This design was run with a modified .lib file in place of the original IHP SG13G2 PDK's. Gate delays, capacitances and power were changed (see the excerpt below), so these are not the results of the original IHP SG13G2. The PDK's .lef, .gds and wire RC files are unchanged.

### src/rtl/nibble_serial_addsub_ctrl_pkg.sv
// Shared definitions for the nibble-serial add/sub sequencer: FSM state
// encodings, default geometry and the add/sub operation encoding.
package nibble_serial_addsub_ctrl_pkg;

  typedef enum logic [1:0] {
    ST_IDLE = 2'd0,
    ST_RUN  = 2'd1,
    ST_DONE = 2'd2
  } state_t;

  localparam int DEF_N     = 4;
  localparam int DEF_WORDS = 4;

  localparam logic OP_ADD = 1'b0;
  localparam logic OP_SUB = 1'b1;

  // Nibble index width: clog2(words), but never narrower than one bit so a
  // single-nibble build still has a legal counter.
  function automatic int idx_width(input int words);
    return (words > 1) ? $clog2(words) : 1;
  endfunction

endpackage

### src/rtl/nibble_serial_addsub_ctrl_if.sv
// Handshake and operand/result bus between the CPU control unit (master)
// and the nibble-serial add/sub sequencer (slave).
// Optional macro ADDSUB_ZERO_FLAG_EN adds the Zero result flag.
interface nibble_serial_addsub_ctrl_if #(
  parameter int N     = 4,
  parameter int WORDS = 4
);
  localparam int W = N * WORDS;

  logic         start;
  logic         sub;
  logic [W-1:0] A;
  logic [W-1:0] B;
  logic         busy;
  logic         done;
  logic [W-1:0] Result;
  logic         Cout;
  logic         Overflow;
`ifdef ADDSUB_ZERO_FLAG_EN
  logic         Zero;

  modport master (
    output start, sub, A, B,
    input  busy, done, Result, Cout, Overflow, Zero
  );

  modport slave (
    input  start, sub, A, B,
    output busy, done, Result, Cout, Overflow, Zero
  );
`else
  modport master (
    output start, sub, A, B,
    input  busy, done, Result, Cout, Overflow
  );

  modport slave (
    input  start, sub, A, B,
    output busy, done, Result, Cout, Overflow
  );
`endif

endinterface

### src/rtl/nibble_serial_addsub_ctrl_slice.sv
// N-bit ripple-carry adder slice. Pure addition with an explicit carry in;
// operand inversion for subtraction is the caller's job. Also exposes the
// carry into the MSB so the caller can form signed overflow.
module nibble_addsub_slice
  import nibble_serial_addsub_ctrl_pkg::*;
#(
  parameter int N = DEF_N
) (
  input  logic [N-1:0] a,
  input  logic [N-1:0] b,
  input  logic         cin,
  output logic [N-1:0] sum,
  output logic         cout,
  output logic         c_msb_in
);

  // Ripple the carry bit by bit, capturing the carry entering the top bit.
  always_comb begin
    logic cy;
    cy       = cin;
    sum      = '0;
    c_msb_in = 1'b0;
    for (int i = 0; i < N; i++) begin
      if (i == N - 1) c_msb_in = cy;
      sum[i] = a[i] ^ b[i] ^ cy;
      cy     = (a[i] & b[i]) | (cy & (a[i] ^ b[i]));
    end
    cout = cy;
  end

endmodule

### src/rtl/nibble_serial_addsub_ctrl.sv
// Nibble-serial wide add/subtract sequencer. Operands are latched on an
// accepted start, then one N-bit nibble per clock (LSB first) goes through
// a single add/sub slice with the carry held in a register between nibbles.
// Handshake: start (sampled in IDLE only), busy (RUN and DONE), done pulse.
// Optional macro ADDSUB_ZERO_FLAG_EN adds a Zero flag on the final result.
module nibble_serial_addsub_ctrl
  import nibble_serial_addsub_ctrl_pkg::*;
#(
  parameter int N     = DEF_N,
  parameter int WORDS = DEF_WORDS
) (
  input logic                        Clock,
  input logic                        Resetn,
  nibble_serial_addsub_ctrl_if.slave bus
);

  localparam int W     = N * WORDS;
  localparam int IDX_W = idx_width(WORDS);

  state_t state, next_state;

  logic [W-1:0]     a_lat, b_lat;
  logic             sub_lat;
  logic             carry_q;
  logic [IDX_W-1:0] idx;
  logic [W-1:0]     result_q, result_next;
  logic             cout_q, ovf_q;
  logic             busy, done;
  logic             last;

  logic [N-1:0]     a_nib, b_nib, sum;
  logic             slice_cout, c_msb_in;

`ifdef ADDSUB_ZERO_FLAG_EN
  logic             zero_q;
`endif

  // Select the current nibble, apply the subtract inversion to B, and form
  // the result as it will look once this nibble is written.
  always_comb begin
    a_nib       = a_lat[idx*N +: N];
    b_nib       = b_lat[idx*N +: N] ^ {N{sub_lat}};
    last        = (idx == IDX_W'(WORDS - 1));
    result_next = result_q;
    result_next[idx*N +: N] = sum;
  end

  nibble_addsub_slice #(.N(N)) u_slice (
    .a        (a_nib),
    .b        (b_nib),
    .cin      (carry_q),
    .sum      (sum),
    .cout     (slice_cout),
    .c_msb_in (c_msb_in)
  );

  // State register; reset aborts any operation in flight.
  always_ff @(posedge Clock or negedge Resetn) begin
    if (!Resetn) state <= ST_IDLE;
    else         state <= next_state;
  end

  // Next-state and handshake outputs. DONE always returns to IDLE, so a
  // start seen while in DONE is dropped rather than queued.
  always_comb begin
    next_state = state;
    busy       = 1'b0;
    done       = 1'b0;
    case (state)
      ST_IDLE: if (bus.start) next_state = ST_RUN;
      ST_RUN: begin
        busy = 1'b1;
        if (last) next_state = ST_DONE;
      end
      ST_DONE: begin
        busy       = 1'b1;
        done       = 1'b1;
        next_state = ST_IDLE;
      end
      default: next_state = ST_IDLE;
    endcase
  end

  // Operand latch, carry chain register, nibble index and result/flag update.
  always_ff @(posedge Clock or negedge Resetn) begin
    if (!Resetn) begin
      a_lat    <= '0;
      b_lat    <= '0;
      sub_lat  <= OP_ADD;
      carry_q  <= 1'b0;
      idx      <= '0;
      result_q <= '0;
      cout_q   <= 1'b0;
      ovf_q    <= 1'b0;
`ifdef ADDSUB_ZERO_FLAG_EN
      zero_q   <= 1'b0;
`endif
    end else begin
      case (state)
        ST_IDLE: begin
          if (bus.start) begin
            a_lat   <= bus.A;
            b_lat   <= bus.B;
            sub_lat <= bus.sub;
            // Subtraction is A + ~B + 1: the +1 enters as the first carry.
            carry_q <= (bus.sub == OP_SUB);
            idx     <= '0;
          end
        end
        ST_RUN: begin
          result_q <= result_next;
          carry_q  <= slice_cout;
          if (last) begin
            idx    <= '0;
            cout_q <= slice_cout;
            ovf_q  <= c_msb_in ^ slice_cout;
`ifdef ADDSUB_ZERO_FLAG_EN
            zero_q <= (result_next == '0);
`endif
          end else begin
            idx <= idx + 1'b1;
          end
        end
        default: ;
      endcase
    end
  end

  assign bus.busy     = busy;
  assign bus.done     = done;
  assign bus.Result   = result_q;
  assign bus.Cout     = cout_q;
  assign bus.Overflow = ovf_q;
`ifdef ADDSUB_ZERO_FLAG_EN
  assign bus.Zero     = zero_q;
`endif

endmodule

### src/flat_wrapper.sv
// flat-port wrapper written by rule: the top's interface ports become plain ports
module nibble_serial_addsub_ctrl_flat import nibble_serial_addsub_ctrl_pkg::*;
#(
  parameter int N     = DEF_N,
  parameter int WORDS = DEF_WORDS
)
  (Clock, Resetn, bus_start, bus_sub, bus_A, bus_B, bus_busy, bus_done, bus_Result, bus_Cout, bus_Overflow);
  nibble_serial_addsub_ctrl_if #(.N(N), .WORDS(WORDS)) bus_i ();
  input logic Clock;
  input logic Resetn;
  input wire logic [$bits(bus_i.start)-1:0] bus_start;
  input wire logic [$bits(bus_i.sub)-1:0] bus_sub;
  input wire logic [$bits(bus_i.A)-1:0] bus_A;
  input wire logic [$bits(bus_i.B)-1:0] bus_B;
  output wire logic [$bits(bus_i.busy)-1:0] bus_busy;
  output wire logic [$bits(bus_i.done)-1:0] bus_done;
  output wire logic [$bits(bus_i.Result)-1:0] bus_Result;
  output wire logic [$bits(bus_i.Cout)-1:0] bus_Cout;
  output wire logic [$bits(bus_i.Overflow)-1:0] bus_Overflow;
  assign bus_i.start = bus_start;
  assign bus_i.sub = bus_sub;
  assign bus_i.A = bus_A;
  assign bus_i.B = bus_B;
  assign bus_busy = bus_i.busy;
  assign bus_done = bus_i.done;
  assign bus_Result = bus_i.Result;
  assign bus_Cout = bus_i.Cout;
  assign bus_Overflow = bus_i.Overflow;
  nibble_serial_addsub_ctrl #(.N(N), .WORDS(WORDS)) u_core (.Clock(Clock), .Resetn(Resetn), .bus(bus_i));
endmodule
### config.mk
export PLATFORM = ihp-sg13g2
export DESIGN_NAME = nibble_serial_addsub_ctrl_flat
export DESIGN_NICKNAME = d
export VERILOG_FILES = /design/src/rtl/nibble_serial_addsub_ctrl_pkg.sv /design/src/rtl/nibble_serial_addsub_ctrl_if.sv /design/src/rtl/nibble_serial_addsub_ctrl_slice.sv /design/src/rtl/nibble_serial_addsub_ctrl.sv /design/src/flat_wrapper.sv
export SDC_FILE = /design/constraint.sdc
export NUM_CORES = 1
export LEC_CHECK = 0
export BUFFER_PORTS_ARGS = -buffer_cell sg13g2_buf_2
export CORE_ASPECT_RATIO = 1.1
export CORE_MARGIN = 20
export CORE_UTILIZATION = 57
export CTS_BUF_LIST = sg13g2_buf_4 sg13g2_buf_8
export DETAILED_ROUTE_END_ITERATION = 10
export LIB_FILES = /design/modified/sg13g2_stdcell_typ_1p20V_25C.lib
export MAX_ROUTING_LAYER = Metal4
export PLACE_DENSITY = 0.83
export SYNTH_ARGS = -nofsm -noshare
export SYNTH_HDL_FRONTEND = slang
export SYNTH_SLANG_ARGS = --single-unit
### constraint.sdc
create_clock -name Clock -period 1.4 [get_ports Clock]
set_input_delay 0.14 -clock Clock [delete_from_list [all_inputs] [get_ports Clock]]
set_output_delay 0.14 -clock Clock [all_outputs]
set_load 0.01 [all_outputs]
### ihp-sg13g2_excerpts/config.mk
# Some lines of ihp-sg13g2/config.mk
# The design's config.mk overrides what is set with ?=.
export DONT_USE_CELLS += \
sg13g2_lgcp_1 \
sg13g2_sighold \
sg13g2_slgcp_1 \
sg13g2_dfrbp_2
export IO_PLACER_V ?= Metal2
export IO_PLACER_H ?= Metal3
export MIN_ROUTING_LAYER    ?= Metal2
export MAX_ROUTING_LAYER    ?= Metal5
### ihp-sg13g2_excerpts/tech.lef
# Some lines of ihp-sg13g2/lef/sg13g2_tech.lef
LAYER Metal1
  TYPE ROUTING ;
  DIRECTION HORIZONTAL ;
  PITCH 0.42 ;
  WIDTH 0.16 ;
END Metal1
LAYER Metal2
  TYPE ROUTING ;
  DIRECTION VERTICAL ;
  PITCH 0.48 ;
  WIDTH 0.20 ;
END Metal2
LAYER Metal3
  TYPE ROUTING ;
  DIRECTION HORIZONTAL ;
  PITCH 0.42 ;
  WIDTH 0.20 ;
END Metal3
LAYER Metal4
  TYPE ROUTING ;
  DIRECTION VERTICAL ;
  PITCH 0.48 ;
  WIDTH 0.20 ;
END Metal4
LAYER Metal5
  TYPE ROUTING ;
  DIRECTION HORIZONTAL ;
  PITCH 0.42 ;
  WIDTH 0.20 ;
END Metal5
# Some lines of ihp-sg13g2/lef/sg13g2_stdcell.lef
SITE CoreSite
  CLASS CORE ;
  SIZE 0.48 BY 3.78 ;
END CoreSite
### ihp-sg13g2_excerpts/setRC.tcl
# Some lines of ihp-sg13g2/setRC.tcl
# Resistance in kohm and capacitance in pF, per um of wire. Final timing uses extracted values instead.
set_layer_rc -layer Metal2 -resistance 2.53519E-03 -capacitance 1.69121E-04
set_layer_rc -layer Metal3 -resistance 1.54329E-03 -capacitance 1.82832E-04
set_layer_rc -layer Metal4 -resistance 6.31424E-04 -capacitance 1.66454E-04
set_layer_rc -layer Metal5 -resistance 6.84051E-04 -capacitance 8.57431E-05
set_wire_rc -signal -resistance 2.07259E-03 -capacitance 1.73072E-04
set_wire_rc -clock -resistance 2.48603E-03 -capacitance 1.44812E-04
### ihp-sg13g2_excerpts/modified/cells.lib
/* modified .lib (not the original values) */
/* An excerpt, not the whole library; the values are the modified ones that the flow read. Cells:
   for some kinds of gate, the type with the most total area after synthesis of the first run. Some
   cells of the worst setup path after layout of the first run are included. Some of that path's
   arcs have their delay table, with only the index points near the path's slews and loads. Of an
   arc's conditions, only those that set its delay on the path are kept. The other tables are
   samples, cut to their first index points. Other cells, attributes and tables are omitted. */
/* /design/modified/sg13g2_stdcell_typ_1p20V_25C.lib (modified) */
library (sg13g2_stdcell_typ_1p20V_25C) {
  delay_model : table_lookup;
  capacitive_load_unit (1,pf);
  leakage_power_unit : "1pW";
  time_unit : "1ns";
  voltage_unit : "1V";
  nom_voltage : 1.2;
  power_lut_template (POWER_7x7ds1) {
    variable_1 : input_transition_time;
    variable_2 : total_output_net_capacitance;
  }
  lu_table_template (TIMING_DELAY_7x7ds1) {
    variable_1 : input_net_transition;
    variable_2 : total_output_net_capacitance;
  }
  power_lut_template (passive_POWER_7x1ds1) {
    variable_1 : input_transition_time;
  }
  cell (sg13g2_a22oi_1) {
    area : 10.8486;
    cell_leakage_power : 143.031;
    pin (Y) {
      direction : "output";
      function : "!((A1*A2)+(B1*B2))";
      timing () {
        related_pin : "A2";
        timing_sense : negative_unate;
        timing_type : combinational;
        when : "(A1 * B1)";
        cell_fall (TIMING_DELAY_7x7ds1) {
          index_1 ("0.0966, 0.174, 0.3294");
          index_2 ("0.0234, 0.039, 0.0648");
          values ( \
            "0.131899, 0.179062, 0.256266", \
            "0.155741, 0.204628, 0.282644", \
            "0.195168, 0.24964, 0.332346" \
          );
        }
      }
    }
    pin (A1) {
      direction : "input";
      capacitance : 0.00260703;
    }
    pin (A2) {
      direction : "input";
      capacitance : 0.00260038;
    }
    pin (B1) {
      direction : "input";
      capacitance : 0.00255181;
    }
    pin (B2) {
      direction : "input";
      capacitance : 0.00253293;
    }
  }
  cell (sg13g2_and2_1) {
    area : 9.072;
    cell_leakage_power : 172.013;
    pin (X) {
      direction : "output";
      function : "(A*B)";
      timing () {
        related_pin : "B";
        timing_sense : positive_unate;
        timing_type : combinational;
        cell_fall (TIMING_DELAY_7x7ds1) {
          index_1 ("0.0186, 0.0966");
          index_2 ("0.001, 0.0234");
          values ( \
            "0.0442403, 0.0849348", \
            "0.0701034, 0.111612" \
          );
        }
      }
    }
    pin (A) {
      direction : "input";
      capacitance : 0.00195777;
    }
    pin (B) {
      direction : "input";
      capacitance : 0.00195281;
    }
  }
  cell (sg13g2_buf_1) {
    area : 7.2576;
    cell_leakage_power : 115.833;
    pin (X) {
      direction : "output";
      function : "A";
      timing () {
        related_pin : "A";
        timing_sense : positive_unate;
        timing_type : combinational;
        cell_fall (TIMING_DELAY_7x7ds1) {
          index_1 ("0.0966, 0.174");
          index_2 ("0.001, 0.0234, 0.039");
          values ( \
            "0.0846265, 0.140715, 0.175314", \
            "0.104367, 0.161829, 0.196537" \
          );
        }
      }
    }
    pin (A) {
      direction : "input";
      capacitance : 0.00172018;
    }
  }
  cell (sg13g2_dfrbpq_1) {
    area : 48.9888;
    cell_leakage_power : 500.306;
    pin (Q) {
      direction : "output";
      function : "IQ";
    }
    pin (CLK) {
      direction : "input";
      capacitance : 0.00199417;
      internal_power () {
        rise_power (passive_POWER_7x1ds1) {
          index_1 ("0.0186, 0.0966");
          values ( \
            "0.0151341, 0.0146049" \
          );
        }
      }
    }
    pin (D) {
      direction : "input";
      capacitance : 0.00102213;
    }
    pin (RESET_B) {
      direction : "input";
      capacitance : 0.0036624;
    }
    ff (IQ,IQN) {
      clear : "RESET_B'";
      clocked_on : "CLK";
      next_state : "D";
    }
  }
  cell (sg13g2_dfrbpq_2) {
    area : 50.8032;
    pin (Q) {
      direction : "output";
      function : "IQ";
      timing () {
        related_pin : "CLK";
        timing_sense : non_unate;
        timing_type : rising_edge;
        cell_rise (TIMING_DELAY_7x7ds1) {
          index_1 ("0.0186, 0.0966");
          index_2 ("0.0468, 0.078, 0.1296");
          values ( \
            "0.23446, 0.277148, 0.347324", \
            "0.271249, 0.313905, 0.384173" \
          );
        }
      }
    }
    pin (CLK) {
      direction : "input";
      capacitance : 0.00200092;
    }
    pin (D) {
      direction : "input";
      capacitance : 0.00102476;
    }
    pin (RESET_B) {
      direction : "input";
      capacitance : 0.00369412;
    }
    ff (IQ,IQN) {
      clear : "RESET_B'";
      clocked_on : "CLK";
      next_state : "D";
    }
  }
  cell (sg13g2_inv_1) {
    area : 5.4432;
    cell_leakage_power : 45.3623;
    pin (Y) {
      direction : "output";
      function : "!(A)";
      timing () {
        related_pin : "A";
        timing_sense : negative_unate;
        timing_type : combinational;
        cell_rise (TIMING_DELAY_7x7ds1) {
          index_1 ("0.0186, 0.0966, 0.174");
          index_2 ("0.001, 0.0234, 0.039");
          values ( \
            "0.0203591, 0.0840479, 0.126856", \
            "0.0394351, 0.126105, 0.170619", \
            "0.0489647, 0.15942, 0.209125" \
          );
        }
      }
    }
    pin (A) {
      direction : "input";
      capacitance : 0.00309685;
    }
  }
  cell (sg13g2_mux2_1) {
    area : 18.144;
    cell_leakage_power : 305.46;
    pin (X) {
      direction : "output";
      function : "(!S*A0)+(S*A1)";
      internal_power () {
        related_pin : "S";
        rise_power (POWER_7x7ds1) {
          index_1 ("0.0186, 0.0966, 0.174");
          index_2 ("0.001, 0.0234, 0.039");
          values ( \
            "0.00953061, 0.00993024, 0.00995911", \
            "0.0094347, 0.00981407, 0.00987539", \
            "0.00940194, 0.00970697, 0.00977165" \
          );
        }
      }
    }
    pin (A0) {
      direction : "input";
      capacitance : 0.00264152;
    }
    pin (A1) {
      direction : "input";
      capacitance : 0.00274038;
    }
    pin (S) {
      direction : "input";
      capacitance : 0.00479779;
    }
  }
  cell (sg13g2_mux4_1) {
    area : 38.1024;
    pin (X) {
      direction : "output";
      function : "(A0*(!S0*!S1))+(A1*(S0*!S1))+(A2*(!S0*S1))+(A3*(S0*S1))";
      timing () {
        related_pin : "S0";
        timing_sense : negative_unate;
        timing_type : combinational;
        when : "(A2 * !A3 * S1)";
        cell_fall (TIMING_DELAY_7x7ds1) {
          index_1 ("0.0966, 0.174");
          index_2 ("0.001, 0.0234");
          values ( \
            "0.143001, 0.192291", \
            "0.158408, 0.207644" \
          );
        }
      }
    }
    pin (A0) {
      direction : "input";
      capacitance : 0.00264328;
    }
    pin (A1) {
      direction : "input";
      capacitance : 0.00262175;
    }
    pin (A2) {
      direction : "input";
      capacitance : 0.002642;
    }
    pin (A3) {
      direction : "input";
      capacitance : 0.00270067;
    }
    pin (S0) {
      direction : "input";
      capacitance : 0.00783634;
    }
    pin (S1) {
      direction : "input";
      capacitance : 0.00476715;
    }
  }
  cell (sg13g2_nand2b_1) {
    area : 9.072;
    cell_leakage_power : 109.325;
    pin (Y) {
      direction : "output";
      function : "!(!A_N*B)";
      timing () {
        related_pin : "A_N";
        timing_sense : positive_unate;
        timing_type : combinational;
        cell_rise (TIMING_DELAY_7x7ds1) {
          index_1 ("0.0186, 0.0966");
          index_2 ("0.001, 0.0234");
          values ( \
            "0.0375047, 0.0846454", \
            "0.0615176, 0.109069" \
          );
        }
      }
    }
    pin (A_N) {
      direction : "input";
      capacitance : 0.00208523;
    }
    pin (B) {
      direction : "input";
      capacitance : 0.00281359;
    }
  }
  cell (sg13g2_nor2_1) {
    area : 7.2576;
    cell_leakage_power : 67.168;
    pin (Y) {
      direction : "output";
      function : "!(A+B)";
    }
    pin (A) {
      direction : "input";
      capacitance : 0.00322312;
    }
    pin (B) {
      direction : "input";
      capacitance : 0.0030942;
    }
  }
  cell (sg13g2_nor3_1) {
    area : 9.072;
    pin (Y) {
      direction : "output";
      function : "!(A+B+C)";
      timing () {
        related_pin : "A";
        timing_sense : negative_unate;
        timing_type : combinational;
        cell_rise (TIMING_DELAY_7x7ds1) {
          index_1 ("0.0186, 0.0966, 0.174");
          index_2 ("0.001, 0.0234, 0.039");
          values ( \
            "0.0806049, 0.289382, 0.432749", \
            "0.107457, 0.318133, 0.46195", \
            "0.123765, 0.340917, 0.484958" \
          );
        }
      }
    }
    pin (A) {
      direction : "input";
      capacitance : 0.00319164;
    }
    pin (B) {
      direction : "input";
      capacitance : 0.0032036;
    }
    pin (C) {
      direction : "input";
      capacitance : 0.00307269;
    }
  }
  cell (sg13g2_o21ai_1) {
    area : 9.072;
    cell_leakage_power : 141.837;
    pin (Y) {
      direction : "output";
      function : "!((A1+A2)*B1)";
      timing () {
        related_pin : "A1";
        timing_sense : negative_unate;
        timing_type : combinational;
        cell_rise (TIMING_DELAY_7x7ds1) {
          index_1 ("0.0186, 0.0966");
          index_2 ("0.001, 0.0234");
          values ( \
            "0.0715204, 0.239281", \
            "0.102023, 0.273954" \
          );
        }
      }
      internal_power () {
        related_pin : "B1";
        rise_power (POWER_7x7ds1) {
          index_1 ("0.0186, 0.0966, 0.174");
          index_2 ("0.001, 0.0234");
          values ( \
            "0.00144996, 0.00188966", \
            "0.00131865, 0.00168758", \
            "0.0014456, 0.00156373" \
          );
        }
      }
    }
    pin (A1) {
      direction : "input";
      capacitance : 0.0030344;
    }
    pin (A2) {
      direction : "input";
      capacitance : 0.00300654;
    }
    pin (B1) {
      direction : "input";
      capacitance : 0.00288867;
    }
  }
  cell (sg13g2_or4_1) {
    area : 14.5152;
    cell_leakage_power : 106.734;
    pin (X) {
      direction : "output";
      function : "(A+B+C+D)";
      timing () {
        related_pin : "A";
        timing_sense : positive_unate;
        timing_type : combinational;
        cell_rise (TIMING_DELAY_7x7ds1) {
          index_1 ("0.0186, 0.0966, 0.174");
          index_2 ("0.001, 0.0234");
          values ( \
            "0.0641725, 0.130331", \
            "0.105098, 0.171112", \
            "0.133379, 0.200566" \
          );
        }
      }
    }
    pin (A) {
      direction : "input";
      capacitance : 0.00282076;
    }
    pin (B) {
      direction : "input";
      capacitance : 0.00272189;
    }
    pin (C) {
      direction : "input";
      capacitance : 0.00268619;
    }
    pin (D) {
      direction : "input";
      capacitance : 0.0025967;
    }
  }
  cell (sg13g2_xnor2_1) {
    area : 14.5152;
    cell_leakage_power : 167.5;
    pin (Y) {
      direction : "output";
      function : "!(A^B)";
      timing () {
        related_pin : "A";
        timing_sense : non_unate;
        timing_type : combinational;
        cell_rise (TIMING_DELAY_7x7ds1) {
          index_1 ("0.0186, 0.0966, 0.174");
          index_2 ("0.001, 0.0234, 0.039");
          values ( \
            "0.0397092, 0.136083, 0.201733", \
            "0.0598146, 0.159566, 0.225482", \
            "0.0723045, 0.179848, 0.246333" \
          );
        }
      }
    }
    pin (A) {
      direction : "input";
      capacitance : 0.00539692;
    }
    pin (B) {
      direction : "input";
      capacitance : 0.00488478;
    }
  }
}
(results with the modified .lib)
### Yosys cells after proc, flatten, opt, wreduce, memory -nomap -nowiden

Cells that the tools add are included.

| word-level totals | value |
|---|---|
| bits in registers | 56 |
| bits in latches | 0 |
| memory bits (writable) | 0 |
| bits in read-only memories | 0 |
| input bits | 36 |
| output and inout bits | 20 |
| logic and storage cells | 60 |
| memories | 0 |

| operators by class | value |
|---|---|
| add/subtract/negate cells | 2 |
| multiply operators | 0 |
| divide/modulo/power cells | 0 |
| magnitude comparators | 0 |
| eq/ne operators | 5 |
| shift operators | 4 |
| multiplexer cells | 11 |
| bitwise gates (word level) | 22 |
| reductions and logical operators | 7 |

Operator list:

| operator | count |
|---|---|
| negation 4 -> 34 bit | 1 |
| variable shift 4 x 34 -> 16 bit (first input constant) | 1 |
| variable part select 4 x 34 -> 16 bit | 1 |
| variable part select 16 x 5 -> 4 bit | 2 |
| bitwise mux 16 bit | 1 |
| XOR 1 bit | 9 |
| bitwise AND 1 bit | 8 |
| two-way mux 2 bit | 4 |
| case mux 2 bit (2 select lines) | 2 |
| AND reduction 2 bit | 4 |
| equality test 2 bit (second input constant) | 2 |
| bitwise OR 1 bit | 4 |
| XOR 4 bit | 1 |
| two-way mux 1 bit | 3 |
| adder 2 x 1 -> 2 bit (second input constant) | 1 |
| equality test 2 x 1 -> 1 bit (second input constant) | 1 |
| logical NOT 2 bit | 1 |
| != test 2 x 1 -> 1 bit (second input constant) | 1 |
| != test 2 bit (second input constant) | 1 |
| case mux 1 bit (2 select lines) | 1 |
| nonzero test 2 bit | 1 |
| OR reduction 2 bit | 1 |

### Logic depth before layout (Yosys ltp)

Gate-level depths: netlist of the first run.

| depth | value |
|---|---|
| depth in word-level cells | 12 |
| mapped depth | 10 |
| mapped depth without buffers | 8 |

### Cells and area by module

Synthesis of the first run repeated with hierarchy kept, for this count alone.

| unflattened totals | value |
|---|---|
| cell total of the unflattened synthesis | 186 |
| area, all modules | 4837.1 µm² |

Modules (own cells, without submodules):

| module | times used | cells each | area an instance (µm²) | sequential area each (µm²) |
|---|---|---|---|---|
| nibble_serial_addsub_ctrl | 1 | 157 | 4499.6 | 2743.4 |
| nibble_addsub_slice | 1 | 29 | 337.4 | 0.0 |

### Worst setup path before layout of the first run

No wires, ideal clock.

| path | value |
|---|---|
| path kind | register -> register |
| start | reg u_core.idx[0] |
| end | reg u_core.ovf_q, in the netlist u_core.bus.Overflow |
| setup time | 118 ps |
| data arrival time | 1070 ps |
| required time | 1282 ps |
| slack | 212 ps |
| cell stages (with the launch flop) | 11 |
| path buffers | 2 |
| clock period less this slack | 1188 ps |
| cells stage by stage | dfrbpq_1 > buf_8 > mux4_1 > nor2b_2 > o21ai_1 > a22oi_1 > buf_4 > nor2_2 > mux2_1 > a21oi_2 > or3_1 |

| between the ends | value |
|---|---|
| cells in the longest elaborated chain, start to end | 12 |
| elaborated cells between the ends (all ways) | 22 |
| classes of those cells | 1 x eq/ne; 2 x shift; 18 x bitwise; 1 x reduce/logical |

RTL lines:

| element | line | text |
|---|---|---|
| from (decl) | nibble_serial_addsub_ctrl.sv:25 | `logic [IDX_W-1:0] idx;` |
| from (signal assigned) | nibble_serial_addsub_ctrl.sv:121 | `idx <= idx + 1'b1;` |
| variable part select 16 x 5 -> 4 bit | nibble_serial_addsub_ctrl.sv:42 | `b_nib = b_lat[idx*N +: N] ^ {N{sub_lat}};` |
| XOR 4 bit | nibble_serial_addsub_ctrl.sv:42 |  |
| XOR 1 bit | nibble_serial_addsub_ctrl_slice.sv:26 | `cy = (a[i] & b[i]) \| (cy & (a[i] ^ b[i]));` |
| bitwise AND 1 bit | nibble_serial_addsub_ctrl_slice.sv:26 |  |
| bitwise OR 1 bit | nibble_serial_addsub_ctrl_slice.sv:26 |  |
| bitwise AND 1 bit | nibble_serial_addsub_ctrl_slice.sv:26 |  |
| bitwise OR 1 bit | nibble_serial_addsub_ctrl_slice.sv:26 |  |
| bitwise AND 1 bit | nibble_serial_addsub_ctrl_slice.sv:26 |  |
| bitwise OR 1 bit | nibble_serial_addsub_ctrl_slice.sv:26 |  |
| bitwise AND 1 bit | nibble_serial_addsub_ctrl_slice.sv:26 |  |
| bitwise OR 1 bit | nibble_serial_addsub_ctrl_slice.sv:26 |  |
| XOR 1 bit | nibble_serial_addsub_ctrl.sv:116 | `ovf_q <= c_msb_in ^ slice_cout;` |
| to (signal assigned) | nibble_serial_addsub_ctrl.sv:116 |  |
| to (decl) | nibble_serial_addsub_ctrl.sv:27 | `logic cout_q, ovf_q;` |

Several ways; a longest one is shown, not always the timed one.
A chain may end at the register's enable or synchronous reset.

### Final worst setup path of the first run

| path | value |
|---|---|
| start | reg u_core.idx[0] |
| end | reg u_core.cout_q, in the netlist u_core.bus.Cout |

| between the ends | value |
|---|---|
| cells in the longest elaborated chain, start to end | 11 |
| elaborated cells between the ends (all ways) | 21 |
| classes of those cells | 1 x eq/ne; 2 x shift; 17 x bitwise; 1 x reduce/logical |

RTL lines:

| element | line | text |
|---|---|---|
| variable part select 16 x 5 -> 4 bit | nibble_serial_addsub_ctrl.sv:42 |  |
| XOR 4 bit | nibble_serial_addsub_ctrl.sv:42 |  |
| XOR 1 bit | nibble_serial_addsub_ctrl_slice.sv:26 |  |
| bitwise AND 1 bit | nibble_serial_addsub_ctrl_slice.sv:26 |  |
| bitwise OR 1 bit | nibble_serial_addsub_ctrl_slice.sv:26 |  |
| bitwise AND 1 bit | nibble_serial_addsub_ctrl_slice.sv:26 |  |
| bitwise OR 1 bit | nibble_serial_addsub_ctrl_slice.sv:26 |  |
| bitwise AND 1 bit | nibble_serial_addsub_ctrl_slice.sv:26 |  |
| bitwise OR 1 bit | nibble_serial_addsub_ctrl_slice.sv:26 |  |
| bitwise AND 1 bit | nibble_serial_addsub_ctrl_slice.sv:26 |  |
| bitwise OR 1 bit | nibble_serial_addsub_ctrl_slice.sv:26 |  |
| to (signal assigned) | nibble_serial_addsub_ctrl.sv:115 | `cout_q <= slice_cout;` |
| to (decl) | nibble_serial_addsub_ctrl.sv:27 |  |

Several ways; a longest one is shown, not always the timed one.

### Use of the excerpt's cells after synthesis of the first run

Cells by type:

| library cell | count | total area (µm²) |
|---|---|---|
| dfrbpq_1 | 56 | 2743.4 |
| mux2_1 | 50 | 907.2 |
| mux4_1 | 8 | 304.8 |
| o21ai_1 | 18 | 163.3 |
| xnor2_1 | 8 | 116.1 |
| nor2_1 | 15 | 108.9 |
| a22oi_1 | 6 | 65.1 |
| nand2b_1 | 7 | 63.5 |
| inv_1 | 11 | 59.9 |
| nor3_1 | 6 | 54.4 |
| buf_1 | 7 | 50.8 |
| or4_1 | 2 | 29.0 |
| and2_1 | 2 | 18.1 |
| other types (16) | 37 | 379.2 |
| total | 233 | 5063.8 |

### Worst setup path after layout of the first run, arc by arc

With extracted wires. A load is pins plus wire; the timer also models wire resistance, so a delay can differ from the table's value at that load.

| start of the path | value |
|---|---|
| path kind | register -> register |
| launch clock arrival | 0.2098 ns |

Arc by arc:

| library cell | timing arc | transitions | input wire delay (ns) | input slew (ns) | output load (pF) | cell delay (ns) | arrival at the output (ns) |
|---|---|---|---|---|---|---|---|
| dfrbpq_2 | CLK -> Q | rise -> rise | 0.0000 | 0.0400 | 0.0502 | 0.2488 | 0.4586 |
| mux4_1 | S0 -> X | rise -> fall | 0.0007 | 0.1066 | 0.0166 | 0.1793 | 0.6386 |
| and2_1 | B -> X | fall -> fall | 0.0001 | 0.0498 | 0.0134 | 0.0772 | 0.7159 |
| o21ai_1 | A2 -> Y | fall -> rise | 0.0001 | 0.0368 | 0.0058 | 0.1062 | 0.8222 |
| a22oi_1 | A2 -> Y | rise -> fall | 0.0000 | 0.1002 | 0.0278 | 0.1460 | 0.9682 |
| buf_1 | A -> X | fall -> fall | 0.0003 | 0.1307 | 0.0051 | 0.1037 | 1.0722 |
| nor3_1 | A -> Y | fall -> rise | 0.0000 | 0.0288 | 0.0044 | 0.1158 | 1.1881 |
| nor3_1 | C -> Y | rise -> fall | 0.0000 | 0.1098 | 0.0037 | 0.0615 | 1.2496 |
| o21ai_1 | A1 -> Y | fall -> rise | 0.0000 | 0.0608 | 0.0056 | 0.1232 | 1.3728 |
| a22oi_1 | B1 -> Y | rise -> fall | 0.0001 | 0.1006 | 0.0020 | 0.0516 | 1.4245 |

| end of the path | value |
|---|---|
| data arrival time | 1.4245 ns |
| required time | 1.5026 ns |
| slack | 0.0780 ns |

(results with the modified .lib)
==> flow_summary.toml, run 1 <==
[status]
outcome = "finished clean"

[cts]
h-tree-depth = 3
clkTransAtPathRegs_ns = 0.04
cts-hold-fix-buffers = 0
insertion_delay_ns = 0.21
cts_buffers = 9
cts_tree = "done"
cts.path.max_buffers = 2
cts_num_sinks = 56
cts-root-buf = "buf_4"

[setup_path]
arrival_ns = 1.42
cp_slowest_stage_delay_ns = 0.25
cp.required_ns = 1.50
cp-start-kind = "register"
slowest_stage = "dfrbpq_2"
path_class = "reg2reg"
cp_max_fo = 7
end_kind = "register"
crit_chain = "mux4_1, and2_1, o21ai_1, a22oi_1, buf_1, nor3_1, nor3_1, o21ai_1, a22oi_1"
critPathTopFamily = "compound AO/OA/AOI/OAI gates"
crit_buf_inv = 1

[global_route]
antenna_found_initial = 0
metal4_usage_pct = 0
globalRoutemetal3Util_pct = 10.2
grt_max_degree = 9
grt_pass1_vias = 2000
grt_overflow = 0
grt_util_all_layers_pct = 9.02
metal2_usage_pct = 16.5
grt_pass1_wl_um = 12900
grt-busiest-layer = "Metal2"

[finish]
syn2layout_area_growth_pct = 14.7
drive_above_1_share_pct = 21.5
fin_util_pct = 68.8
final_cell_count_no_fill = 316
final_cell_mix = "buf_2 (55), dfrbpq_1 (55), mux2_1 (50)"
antenna_cells = 0
fin_nets = 354

[routing]
wire_per_inst_um = 26.8
wirelength_um = 8460
drt_iter0_drc = 143
first_pass_iters = 4
ant_nets = 0
drc = 0
viasPerCell = 6.19
vias = 1957

[floorplan]
start_util_pct = 60.0
row_count = 25
dieArea_um2 = 18000
ioPinCount = 56
die_y_um = 139
die_x_um = 130
core_um2 = 8440
tapCellCount = 0

[yosys]
yosysSeqAreaShare_pct = 54.2
ys.flop_type = "dfrbpq_1"
netlist_area_um2 = 5060
synth_nets = 269
synth_cells = 233
yosysWarnings = 1
ys_ff_latch = 56
synthDistinctLibCells = 29
postSynthAreaPerCell_um2 = 21.7

[timing]
fmax_mhz = 756
maxSlewHeadroom_pct = 84.1
drv_slew = 0
finalCritPeriodShare_pct = 94.4
worst_pin_slew_ns = 0.398
setup_violations = 0
whs_ns = 0.0678
timing.final.ws_setup_ns = 0.0780
hold_viol = 0
drv_fanout = 0
rsz0062_at_grt = "true"
period_needed_ns = 1.32
clock_skew_ns = 0.00587

[placement]
globalplace.congestion = 0.654
post-dp-hpwl_um = 6760
post-place-ws_ns = 0.0108
dp.cells = 305
io_buffer_count = 55

[hold_path]
min_path_type = "in2reg"

[flow_run]
maxCapViolations = 0
==> registers in the layout (all words and copies together), names as in the netlist <==
signal and flops:
u_core.a_lat 16, u_core.b_lat 16, u_core.bus.Result 16, u_core.idx 2, u_core.state 2, u_core.bus.Cout 1, u_core.bus.Overflow 1, u_core.carry_q 1
u_core.sub_lat 1
==> per-stage QoR <==
step | instance area, um2 | TNS (ns)
after floorplan | 5060 | 0
after global placement | 5660 | 0
after detailed placement | 5660 | 0
after CTS | 5790 | 0
after global routing | 5810 | -0.00100
final | 5810 | 0
==> layer usage <==
metal,routed length [um],up-vias,share of wire (%)
Metal1,-,1049,-
Metal2,4420,861,52
Metal3,3820,47,45
Metal4,212,0,2.5
Metal5,0,-,0
==> final cells by class <==
type                            instances  area [um2]
Clock buffer                            9         131
Fill cell                             377        2630
Inverter                               11        59.9
Multi-Input combinational cell        155        2150
Sequential cell                        56        2750
Timing Repair Buffer                   85         717
==> kinds of logic after synthesis <==
kind of cell | share of synthesized area (%)
buf+inv | 3.30
compound gates | 6.55
simple gates | 9.46
flops | 54.2
xor+xnor | 2.58
mux | 23.9
==> synth_stat cells (2+ instances only) <==
| cell type | n | area, um2 |
|---|---|---|
| inv_1 | 11 | 59.9 |
| nor3_1 | 6 | 54.4 |
| dfrbpq_1 | 56 | 2740 |
| nand2_1 | 6 | 43.5 |
| o21ai_1 | 18 | 163 |
| or4_1 | 2 | 29.0 |
| mux2_1 | 50 | 907 |
| nand2b_1 | 7 | 63.5 |
| a21o_1 | 2 | 25.4 |
| nand3_1 | 4 | 36.3 |
| or2_1 | 2 | 18.1 |
| buf_1 | 7 | 50.8 |
| a21oi_1 | 7 | 63.5 |
| nor2b_1 | 5 | 45.4 |
| xnor2_1 | 8 | 116 |
| nor2_1 | 15 | 109 |
| mux4_1 | 8 | 305 |
| buf_2 | 2 | 18.1 |
| a22oi_1 | 6 | 65.1 |
| and2_1 | 2 | 18.1 |
==> worst register-to-register path, delay by kind of cell (launching register included) <==
family	cells	stage delay, ns
AO/OA/AOI/OAI	4	0.43
AND/OR/NAND/NOR	3	0.26
flip-flops	1	0.25
multiplexers	1	0.18
buffers and inverters	1	0.10
==> worst paths after layout <==
check / start / end / slack (ns) / cells after the start
worst min-delay path: bus_B[10] / u_core.b_lat[10]$_DFFE_PN0P_ / 0.07 / 2
worst max register to register: u_core.idx[0]$_DFFE_PN0P_ / u_core.bus.Cout$_DFFE_PN0P_ / 0.08 / 9
worst max-delay path: u_core.idx[0]$_DFFE_PN0P_ / u_core.bus.Cout$_DFFE_PN0P_ / 0.08 / 9
min in group asynchronous: Resetn / u_core.state[0]$_DFFE_PN0P_ / 0.13 / 1
worst min register to register: u_core.bus.Result[14]$_DFFE_PN0P_ / u_core.bus.Result[14]$_DFFE_PN0P_ / 0.27 / 1
max in group asynchronous: Resetn / u_core.bus.Result[13]$_DFFE_PN0P_ / 0.84 / 3
==> repair_timing <==
action | in CTS | in global routing
setup endpoints to repair | 0 | 11
setup buffers | 0 | 2
resized for setup | 0 | 1
Power of run 1 is left out: the tool's default activity adds up to more than one toggle a clock period on the data nets, which glitch-free logic cannot reach.
==> inputs of run 2 (changes only) <==
Settings changed: RECOVER_POWER set to 50.
(results with the modified .lib)
==> run 2 against run 1 <==
Compared with the run above: critical path depth shrank 1; worst hold slack is essentially flat; setup slack lost 0.0021 ns; fmax shrank 0.16%; critical endpoint is now u_core.bus.Overflow$_DFFE_PN0P_; core utilization shrank 0.17 points; cell count is the same; clock-buffer cell count is the same; flip-flop and latch count is the same; first-iteration DRC count grew 2.1%; highest routed layer unchanged.
==> flow_summary.toml, run 2 (same netlist as run 1, synthesis figures left out) <==
[floorplan]
row_count = 25
ioPinCount = 56
die_y_um = 139
start_util_pct = 60.0
tapCellCount = 0
core_um2 = 8440
dieArea_um2 = 18000
die_x_um = 130

[setup_path]
cp_max_fo = 7
reg2reg_to = "u_core.bus.Overflow$_DFFE_PN0P_"
crit_chain = "mux4_1, and2_1, o21ai_1, a22oi_1, nor2_2, mux2_1, a21oi_1, or3_1"
crit_buf_inv = 0
ff2ff_path_depth = 8
cp.required_ns = 1.51
cp-endpoint = "u_core.bus.Overflow$_DFFE_PN0P_"
cp-start-kind = "register"
arrival_ns = 1.43
r2r-start = "u_core.idx[0]$_DFFE_PN0P_"
startpoint = "u_core.idx[0]$_DFFE_PN0P_"
path_class = "reg2reg"
cp_slowest_stage_delay_ns = 0.25
critPathTopFamily = "simple AND/OR/NAND/NOR gates"
slowest_stage = "dfrbpq_2"
end_kind = "register"
crit_cells = 8
r2r_slack_ns = 0.08

[timing]
fmax_mhz = 755
setup_violations = 0
drv_slew = 0
clock_skew_ns = 0.00583
drv_fanout = 0
period_needed_ns = 1.32
hold_viol = 0
fin_setup_tns_ns = 0
rsz0062_at_grt = "true"
maxSlewHeadroom_pct = 83.6
finalCritPeriodShare_pct = 94.6
worst_pin_slew_ns = 0.411

[finish]
multi_input_area_um2 = 2150
antenna_cells = 0
fin_nets = 354
seqCellArea_um2 = 2750
drive_above_1_share_pct = 19.0
layout_commonest_cell = "dfrbpq_1"
syn2layout_area_growth_pct = 14.4
nFillCells = 379
final_cell_mix = "dfrbpq_1 (55), mux2_1 (50), buf_2 (47)"

[hold_path]
min_path_type = "in2reg"

[routing]
wire_per_inst_um = 26.8
ant_nets = 0
vias = 1954
first_pass_iters = 4
drc = 0
wirelength_um = 8460
drt_iter0_drc = 146
viasPerCell = 6.18

[cts]
cts_num_sinks = 56
cts-hold-fix-buffers = 0
cts-root-buf = "buf_4"
cts_buffers = 9
h-tree-depth = 3
clkTransAtPathRegs_ns = 0.04
cts_tree = "done"
cts.path.max_buffers = 2
insertion_delay_ns = 0.21

[placement]
io_buffer_count = 55
post-dp-hpwl_um = 6760
globalplace.congestion = 0.654

[status]
outcome = "finished clean"

[global_route]
grt_overflow = 0
grt_pass1_wl_um = 12900
grt_pass1_vias = 2000
grt_util_all_layers_pct = 9.02
antenna_found_initial = 0
grt_max_degree = 9

[flow_run]
maxCapViolations = 0
-- run 2: layer usage --
layer   vias up  track usage [%]  routed length, um
Metal1     1046                -                  -
Metal2      862             16.5               4430
Metal3       46             10.2               3810
Metal4        0                0                220
Metal5        -                -                  0
-- run 2: repair_timing --
item	CTS	global route
resized for setup	0	1
setup buffers	0	2
setup endpoints to repair	0	11
-- run 2: worst reg2reg max path: cells and delay by family, from the launching register on --
kind	cells	stage delay [ns]
AND/OR/NAND/NOR	3	0.41
AO/OA/AOI/OAI	3	0.30
multiplexers	2	0.27
flip-flops	1	0.25
-- run 2: worst min path at each step --
stage	from	endpoint	cells past startpoint
2_1_floorplan	bus_sub	u_core.sub_lat$_DFFE_PN0P_	2
3_3_place_gp	u_core.bus.Result[1]$_DFFE_PN0P_	u_core.bus.Result[1]$_DFFE_PN0P_	1
3_5_place_dp	u_core.bus.Result[10]$_DFFE_PN0P_	u_core.bus.Result[10]$_DFFE_PN0P_	1
4_1_cts	bus_B[10]	u_core.b_lat[10]$_DFFE_PN0P_	2
5_1_grt	bus_A[4]	u_core.a_lat[4]$_DFFE_PN0P_	2
6_report	bus_B[10]	u_core.b_lat[10]$_DFFE_PN0P_	2
-- run 2: through the flow --
step,worst slack (ns),hold WS [ns],std cells,cell area [um2],util (%)
after floorplan,0.212,0.225,233,5060,-
after global placement,0.0747,0.257,305,5660,67.1
after detailed placement,0.0108,0.257,305,5660,67.1
after CTS,0.00820,0.0561,314,5790,68.6
after global routing,-0.00100,0.0421,316,5790,68.6
final,0.0759,0.0676,316,5790,68.6
-- run 2: cell type report --
cell class                 instances  share of cell area, %
clock buffer                       9                   2.26
inverter                          11                   1.03
multi-input combinational        155                   37.2
sequential                        56                   47.4
timing repair buffer              85                   12.1
Power of run 2 is left out for the same reason.
==> inputs of run 3 (changes only) <==
Settings changed: CORE_UTILIZATION 57 to 56, CTS_BUF_LIST sg13g2_buf_4 sg13g2_buf_8 to not set, PLACE_DENSITY 0.83 to 0.82.
(results with the modified .lib)
==> run 3 against run 2 <==
Compared with the run above: routed wire length rose by 0.17%; fmax grew 0.11%; flip-flop and latch count unchanged; clock-buffer cell count stayed put; core utilization decreased by 0.75 points; largest cell class unchanged; worst hold slack better by 0.0034 ns; final area is essentially flat; global-route usage decreased by 0.074 points; register-to-register slack is essentially flat.
==> flow_summary.toml, run 3 (same netlist as run 1, synthesis figures left out) <==
[status]
outcome = "finished clean"

[floorplan]
die_x_um = 131
dieArea_um2 = 18300
row_count = 25
core_um2 = 8530
die_y_um = 140
ioPinCount = 56
tapCellCount = 0
start_util_pct = 59.4

[finish]
fin_util_pct = 67.9
drive_above_1_share_pct = 18.7
syn2layout_area_growth_pct = 14.3
fin_nets = 354
final_cell_mix = "dfrbpq_1 (55), mux2_1 (50), buf_2 (46)"
layout_commonest_cell = "dfrbpq_1"
antenna_cells = 0

[timing]
fmax_mhz = 756
worst_pin_slew_ns = 0.248
setup_violations = 0
drv_fanout = 0
maxSlewHeadroom_pct = 90.1
period_needed_ns = 1.32
clock_skew_ns = 0.00397
finalCritPeriodShare_pct = 94.5
hold_viol = 0
drv_slew = 0

[setup_path]
ff2ff_path_depth = 9
crit_buf_inv = 1
cp-start-kind = "register"
critPathTopFamily = "compound AO/OA/AOI/OAI gates"
r2r_slack_ns = 0.08
cp_slowest_stage_delay_ns = 0.29
slowest_stage = "dfrbpq_1"
crit_chain = "mux4_1, nor2b_2, o21ai_1, a22oi_1, buf_1, nor3_1, nor3_1, o21ai_1, a22oi_1"
arrival_ns = 1.42
r2r-start = "u_core.idx[1]$_DFFE_PN0P_"
crit_cells = 9
cp.required_ns = 1.50
startpoint = "u_core.idx[1]$_DFFE_PN0P_"
path_class = "reg2reg"
end_kind = "register"
cp_max_fo = 8

[cts]
cts-hold-fix-buffers = 0
insertion_delay_ns = 0.21
cts_tree = "done"
cts.path.max_buffers = 2
cts_buffers = 9
cts-root-buf = "buf_4"
clkTransAtPathRegs_ns = 0.04
h-tree-depth = 3
cts_num_sinks = 56

[hold_path]
hold_start = "bus_A[9]"
min_path_type = "in2reg"
whs_path_depth = 2

[global_route]
grt_overflow = 0
grt_pass1_vias = 2093
grt_max_degree = 9
antenna_found_initial = 0
grt_pass1_wl_um = 13200
grt_util_all_layers_pct = 8.94

[placement]
globalplace.congestion = 0.643
post-dp-hpwl_um = 6790
io_buffer_count = 55

[routing]
ant_nets = 0
drt_iter0_drc = 143
wirelength_um = 8480
first_pass_iters = 4
wire_per_inst_um = 26.8
drc = 0
vias = 1915
viasPerCell = 6.06

[flow_run]
maxCapViolations = 0
run 3: area by class of cell:
type | count | area, um2
timing repair buffer | 85 | 700
inverter | 11 | 59.9
sequential | 56 | 2750
multi-input combinational | 155 | 2150
fill | 397 | 2740
clock buffer | 9 | 131
run 3: routing by layer:
| layer | global-route usage (%) | wire [um] | up-vias |
|---|---|---|---|
| Metal5 | - | 0 | - |
| Metal4 | 0 | 86 | 0 |
| Metal3 | 10.3 | 3790 | 22 |
| Metal2 | 16.1 | 4610 | 847 |
| Metal1 | - | - | 1046 |
run 3: per-stage QoR:
step	hold WS (ns)	TNS [ns]	area, um2	setup slack (ns)	cells
global placement	0.256	0	5650	0.0353	304
global route	0.0506	-0.0136	5790	-0.0136	316
floorplan	0.225	0	5060	0.212	233
CTS	0.0624	0	5780	0.0519	313
detailed placement	0.258	-0.0594	5650	-0.0157	304
finish	0.0710	0	5790	0.0774	316
run 3: path summary, 6_finish.rpt:
| path | to |
|---|---|
| min reg2reg | u_core.bus.Result[0]$_DFFE_PN0P_ |
| max | u_core.bus.Cout$_DFFE_PN0P_ |
| max reg2reg | u_core.bus.Cout$_DFFE_PN0P_ |
| max in group asynchronous | u_core.b_lat[2]$_DFFE_PN0P_ |
| min in group asynchronous | u_core.state[1]$_DFFE_PN0P_ |
| min | u_core.a_lat[9]$_DFFE_PN0P_ |
run 3: repair_timing:
action,4_1_cts,5_1_grt
hold endpoints to repair,0,0
pin swaps,0,3
setup endpoints to repair,9,11
setup buffers,0,3
gates resized for setup,1,0
Power of run 3 is left out for the same reason.
